--- src/rtl/gf_pkg.sv ---
// Shared types and encodings for the sequential GF(2^m) arithmetic unit.
package gf_pkg;

    // Operation encodings on the mode input.
    localparam logic [1:0] MODE_ENC_MUL  = 2'd0;
    localparam logic [1:0] MODE_ENC_SQR  = 2'd1;
    localparam logic [1:0] MODE_ENC_EXP  = 2'd2;
    localparam logic [1:0] MODE_ENC_RSVD = 2'd3;

    typedef enum logic [1:0] {
        MODE_MUL  = MODE_ENC_MUL,
        MODE_SQR  = MODE_ENC_SQR,
        MODE_EXP  = MODE_ENC_EXP,
        MODE_RSVD = MODE_ENC_RSVD
    } mode_t;

    // ST_SEL is the exponent-bit selection point. It is resolved in the
    // final MUL_RUN cycle of each multiply so no bubble cycle is spent there.
    typedef enum logic [1:0] {
        ST_IDLE    = 2'd0,
        ST_MUL_RUN = 2'd1,
        ST_SEL     = 2'd2,
        ST_DONE    = 2'd3
    } state_t;

endpackage

--- src/rtl/gf_mul_step.sv ---
// One MSB-first interleaved multiply-and-reduce step:
// acc' = (acc << 1) ^ (acc[msb] ? p : 0) ^ (op2_bit ? op1 : 0).
module gf_mul_step #(
    parameter int DATA_WIDTH = 4
) (
    input  logic [DATA_WIDTH-1:0] acc,
    input  logic [DATA_WIDTH-1:0] op1,
    input  logic                  op2_bit,
    input  logic [DATA_WIDTH-1:0] poly,
    output logic [DATA_WIDTH-1:0] acc_next
);

    // Shift, fold the overflowing x^m term back through p, add partial product.
    always_comb begin
        acc_next = {acc[DATA_WIDTH-2:0], 1'b0};
        if (acc[DATA_WIDTH-1]) begin
            acc_next = acc_next ^ poly;
        end
        if (op2_bit) begin
            acc_next = acc_next ^ op1;
        end
    end

endmodule

--- src/rtl/gf_seq_exp_unit.sv ---
// Sequential GF(2^m) multiply / square / exponentiate unit with a bit-serial
// interleaved core and a left-to-right square-and-multiply controller.
// Handshake: a request is taken on a rising edge where start=1 and ready=1;
// ready is low while busy; done is a one-cycle pulse in which out is valid
// and ready is already high again, so a new start in that cycle is accepted.
module gf_seq_exp_unit
    import gf_pkg::*;
#(
    parameter int DATA_WIDTH = 4,
    parameter int EXP_WIDTH  = 4
) (
    input  logic                  clk,
    input  logic                  rst,
    input  logic                  start,
    input  logic [1:0]            mode,
    input  logic [DATA_WIDTH-1:0] a,
    input  logic [DATA_WIDTH-1:0] b,
    input  logic [EXP_WIDTH-1:0]  e,
    input  logic [DATA_WIDTH:0]   polyn_red_in,
    output logic                  ready,
    output logic                  done,
    output logic [DATA_WIDTH-1:0] out
);

    localparam int CW = (DATA_WIDTH > 1) ? $clog2(DATA_WIDTH) : 1;
    localparam int IW = (EXP_WIDTH > 1) ? $clog2(EXP_WIDTH) : 1;
    localparam logic [CW-1:0] CNT_TOP = CW'(DATA_WIDTH - 1);
    localparam logic [IW-1:0] IDX_TOP = IW'(EXP_WIDTH - 1);
    localparam logic [DATA_WIDTH-1:0] ONE = DATA_WIDTH'(1);

    state_t                state, state_next;
    mode_t                 mode_r;
    logic [DATA_WIDTH-1:0] a_r, p_r, op1, op2, acc, res, prod;
    logic [EXP_WIDTH-1:0]  e_r;
    logic [CW-1:0]         cnt;
    logic [IW-1:0]         idx;
    logic                  sq_phase;
    logic                  last_bit, take_mul, finish;

    // The implied x^m coefficient of p is never looked at.
    logic unused_poly_top;
    assign unused_poly_top = polyn_red_in[DATA_WIDTH];

    gf_mul_step #(.DATA_WIDTH(DATA_WIDTH)) u_step (
        .acc      (acc),
        .op1      (op1),
        .op2_bit  (op2[cnt]),
        .poly     (p_r),
        .acc_next (prod)
    );

    // Selection logic evaluated during the last bit of every multiply.
    always_comb begin
        last_bit = (cnt == '0);
        take_mul = (mode_r == MODE_EXP) && sq_phase && e_r[idx];
        finish   = (mode_r != MODE_EXP) || (!take_mul && (idx == '0));
    end

    // State register.
    always_ff @(posedge clk or posedge rst) begin
        if (rst) begin
            state <= ST_IDLE;
        end else begin
            state <= state_next;
        end
    end

    // Next-state and ready decode.
    always_comb begin
        state_next = state;
        ready      = (state == ST_IDLE);
        case (state)
            ST_IDLE: begin
                if (start) begin
                    state_next = (mode_t'(mode) == MODE_RSVD) ? ST_DONE : ST_MUL_RUN;
                end
            end
            ST_MUL_RUN: begin
                if (last_bit) begin
                    state_next = finish ? ST_DONE : ST_MUL_RUN;
                end
            end
            // Never entered: the SEL decision is folded into MUL_RUN.
            ST_SEL:  state_next = ST_IDLE;
            ST_DONE: state_next = ST_IDLE;
            default: state_next = ST_IDLE;
        endcase
    end

    // Operand capture, core accumulation, exponent walk and result output.
    always_ff @(posedge clk or posedge rst) begin
        if (rst) begin
            mode_r   <= MODE_MUL;
            a_r      <= '0;
            e_r      <= '0;
            p_r      <= '0;
            op1      <= '0;
            op2      <= '0;
            acc      <= '0;
            cnt      <= '0;
            idx      <= '0;
            sq_phase <= 1'b0;
            res      <= '0;
            out      <= '0;
            done     <= 1'b0;
        end else begin
            done <= (state == ST_DONE);
            case (state)
                ST_IDLE: begin
                    if (start) begin
                        mode_r   <= mode_t'(mode);
                        a_r      <= a;
                        e_r      <= e;
                        p_r      <= polyn_red_in[DATA_WIDTH-1:0];
                        acc      <= '0;
                        cnt      <= CNT_TOP;
                        idx      <= IDX_TOP;
                        sq_phase <= 1'b1;
                        case (mode_t'(mode))
                            MODE_MUL: begin op1 <= a;   op2 <= b;   end
                            MODE_SQR: begin op1 <= a;   op2 <= a;   end
                            MODE_EXP: begin op1 <= ONE; op2 <= ONE; end
                            default:  begin op1 <= '0;  op2 <= '0;  res <= '0; end
                        endcase
                    end
                end
                ST_MUL_RUN: begin
                    if (!last_bit) begin
                        acc <= prod;
                        cnt <= cnt - 1'b1;
                    end else begin
                        acc <= '0;
                        cnt <= CNT_TOP;
                        if (finish) begin
                            res <= prod;
                        end else if (take_mul) begin
                            op1      <= prod;
                            op2      <= a_r;
                            sq_phase <= 1'b0;
                        end else begin
                            op1      <= prod;
                            op2      <= prod;
                            idx      <= idx - 1'b1;
                            sq_phase <= 1'b1;
                        end
                    end
                end
                ST_DONE: out <= res;
                default: ;
            endcase
        end
    end

endmodule

--- config.mk ---
export PLATFORM = asap7
export DESIGN_NAME = gf_seq_exp_unit
export DESIGN_NICKNAME = d
export VERILOG_FILES = /design/src/rtl/gf_pkg.sv /design/src/rtl/gf_mul_step.sv /design/src/rtl/gf_seq_exp_unit.sv
export SDC_FILE = /design/constraint.sdc
export NUM_CORES = 1
export LEC_CHECK = 0
export BUFFER_PORTS_ARGS = -buffer_cell BUFx2_ASAP7_75t_R
export CAP_MARGIN = 20
export CORE_ASPECT_RATIO = 0.5
export CORE_UTILIZATION = 60
export CORNER = TC
export CTS_BUF_LIST = BUFx4_ASAP7_75t_R BUFx8_ASAP7_75t_R
export CTS_CLUSTER_SIZE = 40
export DETAILED_ROUTE_END_ITERATION = 6
export GPL_TIMING_DRIVEN = 0
export PLACE_DENSITY = 0.82
export SETUP_SLACK_MARGIN = 40.0
export SLEW_MARGIN = 40
export SYNTH_ARGS = -nofsm -noshare
export SYNTH_HDL_FRONTEND = slang
export SYNTH_HIERARCHICAL = 1
export SYNTH_MINIMUM_KEEP_SIZE = 0
export SYNTH_SLANG_ARGS = --single-unit
--- constraint.sdc ---
# times in ps, capacitances in fF
create_clock -name clk -period 800 [get_ports clk]
set_input_delay 80 -clock clk [delete_from_list [all_inputs] [get_ports clk]]
set_output_delay 80 -clock clk [all_outputs]
set_load 0.5 [all_outputs]
# [Word-level counts from Yosys, hierarchy flattened]
# Cells that the tools add are included.
[op_classes] bitwise=2 n_reduce_logical=19 eq_ne=14 order_cmp=2 n_mux=42 n_addsub=2
[ops] cell="4-bit 2-to-1 mux" n=15
[ops] cell="4-bit one-hot mux with 2 select lines" n=5
[ops] cell="2-bit 2-to-1 mux" n=9
[ops] cell="2-bit != test (second input constant)" n=7
[ops] cell="4-bit one-hot mux with 3 select lines" n=1
[ops] cell="2-bit == test (second input constant)" n=5
[ops] cell="5-bit AND reduction" n=2
[ops] cell="2-bit logical NOT" n=4
[ops] cell="2-bit one-hot mux with 2 select lines" n=2
[ops] cell="4-bit bitwise XOR" n=2
[ops] cell="2-bit by 3-bit less-than comparator with 1-bit output (second input constant)" n=2
[ops] cell="1-bit 2-to-1 mux" n=6
[ops] cell="2-bit one-hot mux with 3 select lines" n=1
[ops] cell="2-bit AND reduction" n=3
[ops] cell="1-bit binary-select mux with 2-bit select" n=2
[ops] cell="2-bit by 1-bit == test with 1-bit output (second input constant)" n=2
[ops] cell="4-bit AND reduction" n=1
[ops] cell="2-bit OR reduction" n=2
[ops] cell="2-bit by 1-bit subtractor with 2-bit output (second input constant)" n=2
[ops] cell="1-bit logical AND" n=3
[ops] cell="3-bit OR reduction" n=1
[ops] cell="1-bit one-hot mux with 2 select lines" n=1
[ops] cell="2-bit nonzero test" n=1
[ops] cell="1-bit logical NOT" n=1
[ops] cell="1-bit logical OR" n=1
[word_totals] in_bits=22 ff_bits=42 word_cells=95 output_inout_bits=6

# [Depth between registers and ports, before layout]
# Gate-level depths: netlist of the first run.
[logic_depth] word_depth=9 mapped_depth=10 ltp_nobuf=10

# [By module]
# Netlist of the first run, hierarchy kept.
[modules_own_cells] mod="gf_seq_exp_unit" seq_area_each_um2=15.921 cells_each=236 area_each_um2=34.190 n_inst=1
[modules_own_cells] mod="gf_mul_step" seq_area_each_um2=0.000 cells_each=15 area_each_um2=1.910 n_inst=1

# [Worst setup path before layout of the first run]
# OpenSTA, ideal clock, no wires.
[synth_path] path_type="flip-flop to flip-flop" startpoint="register cnt[0]" endpoint="register op1[0]" slack_ps=482.6 arrival_time_ps=293.9 path_buffers=0 stages_incl_launch_ff=11 required_time_ps=776.5 setup_ps=23.5 synth_period_minus_slack_ps=317.4 cell_sequence="DFFASRHQNx1 > INVx1 > OA211x2 > AO21x1 > NAND2x1 > XNOR2x2 > INVx1 > OR3x1 > OA21x2 > OA211x2 > AOI21x1"
[synth_via] elab_chain_cells=6 word_cells_on_any_way=9 classes_between="eq/ne: 1; mux: 6; reduce/logical: 2"
[synth_rtl] element="from (decl)" line_no="gf_seq_exp_unit.sv:35" rtl="logic [CW-1:0] cnt;"
[synth_rtl] element="from (signal assigned)" line_no="gf_seq_exp_unit.sv:130" rtl="cnt <= cnt - 1'b1;"
[synth_rtl] element="1-bit binary-select mux with 2-bit select" line_no="gf_seq_exp_unit.sv:47" rtl=".op2_bit (op2[cnt]),"
[synth_rtl] element="1-bit 2-to-1 mux (implied by the code)" line_no="gf_seq_exp_unit.sv:47"
[synth_rtl] element="4-bit 2-to-1 mux" line_no="gf_mul_step.sv:19" rtl="if (op2_bit) begin"
[synth_rtl] element="named net prod[0]" line_no="gf_seq_exp_unit.sv:33" rtl="logic [DATA_WIDTH-1:0] a_r, p_r, op1, op2, acc, res, prod;"
[synth_rtl] element="4-bit 2-to-1 mux" line_no="gf_seq_exp_unit.sv:134" rtl="if (finish) begin"
[synth_rtl] element="4-bit 2-to-1 mux" line_no="gf_seq_exp_unit.sv:128" rtl="if (!last_bit) begin"
[synth_rtl] element="4-bit one-hot mux with 2 select lines" line_no="gf_seq_exp_unit.sv:108" rtl="case (state)"
[synth_rtl] element="to (signal assigned)" line_no="gf_seq_exp_unit.sv:137" rtl="op1 <= prod;"
[synth_rtl] element="to (signal assigned)" line_no="gf_seq_exp_unit.sv:141" rtl="op1 <= prod;"
[synth_rtl] element="to (decl)" line_no="gf_seq_exp_unit.sv:33"
# The timed path passes the listed nets, and every way through them passes these cells. The select of a mux whose other input is x is not followed.
# A chain may end at the register's enable or synchronous reset.

# [Worst setup path in the final report of the first run]
# Ends and elaborated chain as after synthesis.

==> results.json, run 1 <==
{
  "timing.hold.ws_ps": 22.1,
  "grt_usage_pct": 8.98,
  "wl_per_cell_um": 1.86,
  "crit_end": "op1[0]",
  "r2r_start": "cnt[0]",
  "synth_xor_area_share_pct": 3.35,
  "area_delta_synth_final_pct": 17.0,
  "cts_hold_buffers": 0,
  "slew-limit-headroom_pct": 76.7,
  "synthArstFlopShare_pct": 100,
  "viasPerCell": 6.83,
  "setup_violations": 0,
  "clock_latency_ps": 57,
  "cts-root-buf": "BUFx4",
  "ys_ff_latch": 42,
  "crit_cells": 10,
  "p_leak_nw": 28.7,
  "drc": 0,
  "gp_congestion": 0.568,
  "peakVddDrop_uv": 5030,
  "drt_pass1_iterations": 4,
  "synth_top_area_share_pct": 44.1,
  "grt_overflow": 0,
  "nNetsFinal": 348,
  "synth.avg_cell_area_um2": 0.144,
  "fin_crit_sh_pct": 42.9,
  "io_pins": 28,
  "drv_cap": 0,
  "dp_hpwl_um": 542,
  "cp.arrival_ps": 386,
  "rows": 20,
  "dr_total_vias": 2507,
  "max_stage_delay_ps": 73,
  "ys_types": 30,
  "slowest_stage": "DFFASRHQNx1",
  "hp-class": "input port to async pin",
  "grt_pass1_wl_mm": 1.11,
  "cts_buffer_depth": 2,
  "critPathBufInv": 2,
  "seq_area_frac_synth_pct": 44.1,
  "grt_max_degree": 21,
  "p_per_area_mw_per_mm2": 9870,
  "start_kind": "flip-flop",
  "path_delay_family": "compound AO/OA/AOI/OAI gates",
  "postCtsSetupBuffers": 0,
  "ys_top_cells_by_area": "DFFASRHQNx1, OA21x2, NAND2x1, AO21x1, OA211x2",
  "ant_nets": 0,
  "finalClockSkew_ps": 4.13,
  "crit_type": "flip-flop to flip-flop",
  "grt_pass1_vias": 2331,
  "rsz0062_at_grt": "false",
  "p_sw_mw": 0.168,
  "diodes": 0,
  "dr.first_iter.drc_count": 64,
  "rr_worst_depth": 10,
  "status": "completed",
  "synth_top_area_cell": "DFFASRHQNx1",
  "synth_top_flop_cell": "DFFASRHQNx1",
  "synth_simple_gate_area_share_pct": 15.4,
  "yosys.area_share.adder_pct": 0,
  "clkPwrFrac_pct": 9.0,
  "rrSetupSlack_ps": 457,
  "yosysMostFrequentCell": "DFFASRHQNx1",
  "cts.clk_slew.worst_paths_ps": 24,
  "combPwrFrac_pct": 60.3,
  "power_frac_seq_pct": 30.7,
  "htreeDepth": 2,
  "fmax_mhz": 2920,
  "wl_um": 682,
  "internal_power_mw": 0.249,
  "netlist_area_um2": 36.1,
  "fin_setup_tns_ps": 0,
  "startpoint": "cnt[0]",
  "io_buffers": 25,
  "cp_cell_sequence": "INVx1 -> OA211x2 -> AO21x1 -> NAND2x1 -> XNOR2x2 -> INVx1 -> OR3x1 -> OA21x2 -> OA211x2 -> AOI21x1",
  "syn_inst": 251,
  "synth_comb_area_leader": "compound AO/OA/AOI/OAI gates",
  "cts_tree": "built",
  "synthTopCellsByCount": "DFFASRHQNx1, INVx1, OA21x2",
  "die_w_um": 13.0,
  "cts_buffers": 5,
  "hold_viol_final": 0,
  "reg2reg_to": "op1[0]",
  "cts.sinks": 42,
  "synth_compound_area_share_pct": 29.0,
  "endpoint_kind": "flip-flop",
  "critPathRequiredTime_ps": 843,
  "synth_warnings": 33,
  "worstMarginPinSlew_ps": 74.5,
  "report.final.slew_viol_count": 0,
  "die-area_um2": 97.1,
  "start_util_pct": 61.3,
  "core_um2": 58.9,
  "path_max_fanout": 4,
  "cts_resized": 0,
  "post-route-min-period_ps": 343,
  "die_h_um": 7.49,
  "drive_gt1_share_pct": 34.3,
  "switching_share_pct": 40.2
}
[layer usage]
metal  vias to the layer above  routed length [um]  global-route usage [%]
M4                          16                  93                    3.66
M5                           0                  16                    2.41
M2                        1359                 245                    21.0
M3                         179                 327                    17.3
M1                         953                   -                       -
M6                           0                   0                       0
M7                           -                   0                       0
[worst register-to-register path, stage delays in order, from the launching register on]
cell and delay, ps:
DFFASRHQNx1 73, INVx1 16, OA211x2 39, AO21x1 33, NAND2x1 22, XNOR2x2 27
INVx1 9, OR3x1 36, OA21x2 22, OA211x2 39, AOI21x1 14
[registers in the layout (all words and copies together), names as in the netlist]
signal,cells
cnt,2
state,2
done,1
a_r,4
op1,4
idx,2
acc,4
sq_phase,1
p_r,4
out,4
res,4
op2,4
e_r,4
mode_r,2
[placed cells by master, fill, tap and decap left out, drive strengths merged, types with 6 or more instances in the layout]
master      n
AND2       16
AO21       20
AOI21       6
AOI22       8
BUF        48
DFFASRHQN  42
INV        33
NAND2      26
OA21       27
OA211      14
OAI21       7
TIEHI      42
XNOR2       7
[kinds of logic after synthesis]
| family | Yosys count |
|---|---|
| AOI/OAI and AO/OA | 93 |
| xor gates and xnor gates | 7 |
| buffers and inverters | 46 |
| DFF | 42 |
| other | 1 |
| and+or+nand+nor | 62 |
[stage by stage]
step           worst slack (ps)  power [mW]  cell area, um2  instances  util, %
3_3_place_gp                460       0.374            40.9        357     69.4
6_report                    457       0.417            42.2        367     71.7
4_1_cts                     459       0.416            42.2        367     71.7
2_1_floorplan               483       0.346            37.9        292        -
3_5_place_dp                459       0.380            41.4        359     70.3
5_1_grt                     448       0.432            42.2        367     71.7
[power groups by stage]
stage / Clock, mW / Combinational (mW) / Sequential (mW)
2_1_floorplan: 0 / 0.220 / 0.126
3_3_place_gp: 0 / 0.245 / 0.129
3_5_place_dp: 0 / 0.250 / 0.130
4_1_cts: 0.0377 / 0.251 / 0.128
5_1_grt: 0.0396 / 0.263 / 0.129
6_report: 0.0376 / 0.252 / 0.128
[how the worst min path moves through the flow]
stage | to | slack [ps]
2_1_floorplan | op2[2] | 55
3_3_place_gp | op2[2] | 57
3_5_place_dp | op2[3] | 58
4_1_cts | done | 23
5_1_grt | done | 22
6_report | done | 22
[cell type report]
class,count,area (um2)
Clock inverter,1,0.0583
Fill cell,308,16.7
Sequential cell,42,15.9
Inverter,32,1.43
Buffer,14,1.49
Multi-Input combinational cell,162,17.2
Tie cell,42,1.84
Tap cell,40,1.17
Timing Repair Buffer,27,2.32
Clock buffer,7,0.787
No activity file was read; power rests on OpenSTA's default activity.
==> run 2: changes to the inputs <==
==> constraint.sdc (replaced) <==
# times in ps, capacitances in fF
create_clock -name clk -period 330 [get_ports clk]
set_input_delay 33 -clock clk [delete_from_list [all_inputs] [get_ports clk]]
set_output_delay 33 -clock clk [all_outputs]
set_load 0.5 [all_outputs]
==> run 2 against run 1 <==
  * The run now ends with negative setup slack unresolved
  * Cell area is 2.2% higher
  * Critical path depth unchanged
  * Die area unchanged
  * Register-to-register slack lost 460 ps
  * Clock skew grew 0.59 ps
  * Via count is 2.7% higher
  * Clock power is 130% higher
  * Non-clock buffer count rose by 13
  * Sequential power rose by 140%
  * Setup slack got worse by 460 ps
  * Hold slack worse by 19 ps
  * Critical path type unchanged
  * Largest cell class unchanged
==> results.json, run 2 (synthesized netlist as in run 1, its figures left out) <==
{
  "critPathRequiredTime_ps": 367,
  "hold_viol_final": 0,
  "die_h_um": 7.49,
  "grt_usage_pct": 8.86,
  "cts_buffer_depth": 2,
  "reg2reg_to": "op2[0]",
  "cts_tree": "built",
  "grt_overflow": 0,
  "die-area_um2": 97.1,
  "area_delta_synth_final_pct": 19.6,
  "worstMarginPinSlew_ps": 72.5,
  "crit_type": "flip-flop to flip-flop",
  "slew-limit-headroom_pct": 77.3,
  "drv_cap": 0,
  "postLayoutCoreUtil_pct": 73.3,
  "start_kind": "flip-flop",
  "die_w_um": 13.0,
  "r2r_start": "cnt[0]",
  "path_max_fanout": 4,
  "wl_m2_um": 261,
  "ant_nets": 0,
  "post-route-min-period_ps": 331,
  "drive_gt1_share_pct": 36.9,
  "finalClockSkew_ps": 4.72,
  "wl_um": 679,
  "rows": 20,
  "drt_pass1_iterations": 2,
  "status": "finished with violations",
  "diodes": 0,
  "io_pins": 28,
  "rsz0062_at_grt": "true",
  "setup_violations": 1,
  "cp.arrival_ps": 368,
  "dp_hpwl_um": 536,
  "endpoint_kind": "flip-flop",
  "gp_congestion": 0.592,
  "fin_crit_sh_pct": 100,
  "rrSetupSlack_ps": -1,
  "failed_checks": "negative setup slack",
  "wl_per_cell_um": 1.79,
  "p_leak_nw": 29.7,
  "grt_pass1_wl_mm": 1.11,
  "cts.sinks": 42,
  "timing.hold.ws_ps": 2.75,
  "cts.clk_slew.worst_paths_ps": 25,
  "wl_m4_um": 88,
  "peakVddDrop_uv": 12400,
  "htreeDepth": 2,
  "wl_m3_um": 317,
  "rr_worst_depth": 10,
  "layout_setup_ws_ps": -1.06,
  "io_buffers": 25,
  "clock_latency_ps": 57,
  "core_um2": 58.9,
  "cts_buffers": 5,
  "dr_total_vias": 2574,
  "start_util_pct": 61.3,
  "p_per_area_mw_per_mm2": 23500,
  "drc": 0,
  "hp-class": "input port to flip-flop",
  "final_cell_mix": "DFFASRHQNx1, TIEHIx1, BUFx2",
  "startpoint": "cnt[0]",
  "dr.first_iter.drc_count": 53,
  "nNetsFinal": 361,
  "grt_pass1_vias": 2376,
  "fmax_mhz": 3020,
  "grt_max_degree": 21,
  "cts-root-buf": "BUFx4",
  "viasPerCell": 6.79,
  "report.final.slew_viol_count": 0,
  "crit_end": "op2[0]"
}
run 2: worst min path at each step:
stage           start  endpoint  slack [ps]  depth (start not counted)
2_1_floorplan    a[0]    a_r[0]          44                          1
3_3_place_gp   op2[2]    op2[2]          56                          1
3_5_place_dp      rst      done          40                          2
4_1_cts          a[0]    a_r[0]           2                          2
5_1_grt          a[0]    a_r[0]         0.3                          2
6_report         a[1]    a_r[1]           3                          2
run 2: per-stage QoR:
step	power, mW	instance area, um2	TNS [ps]	setup slack (ps)	instances
5_1_grt	1.05	43.2	-17.2	-10.4	379
2_1_floorplan	0.839	37.9	0	17.1	292
3_5_place_dp	0.918	41.4	-11.8	-7.48	359
6_report	1.02	43.2	-1.06	-1.06	379
4_1_cts	1.01	43.0	-0.970	-0.597	377
3_3_place_gp	0.905	40.9	-5.73	-3.81	357
run 2: cell type report:
| class | instances | area (um2) |
|---|---|---|
| multi-input cells | 162 | 17.2 |
| tie cells | 42 | 1.84 |
| well taps | 40 | 1.17 |
| fillers | 309 | 15.7 |
| flip-flops and latches | 42 | 15.9 |
| repair buffers | 40 | 3.34 |
| plain buffers | 14 | 1.49 |
| clock buffers | 6 | 0.685 |
| inverters | 32 | 1.43 |
| clock inverters | 1 | 0.0729 |
run 2: per-layer routing:
metal  share of wire [%]  global-route usage, %  vias up
M1                     -                      -      980
M2                    38                   22.4     1410
M3                    47                   16.8      169
M4                    13                   3.12       15
M5                   1.6                   1.42        0
M6                     0                      0        0
M7                     0                      0        -
run 2: worst max-delay path, cell delays in order, from the launching register on:
cell and delay, ps:
DFFASRHQNx1 72, INVx1 16, OA211x2 39, AO21x2 32, NAND2x1 16, XNOR2x2 25, INVx1 8, OR3x1 34
AO221x1 34, OA21x2 19, AOI22x1 14
run 2: timing repair:
item                                   CTS  global route
setup endpoints to repair               12            14
endpoints found under the hold margin   13             0
gates resized for setup                  1             0
setup buffers                            1             2
pin swaps                                3             2
hold buffers                            10             0
run 2: power by group:
group	switching (mW)	leakage [nW]	total [mW]	internal (mW)
Sequential	0.0507	7.65	0.309	0.258
Clock	0.0476	0.912	0.0865	0.0389
Combinational	0.310	21.1	0.622	0.312
Total	0.408	29.7	1.02	0.609
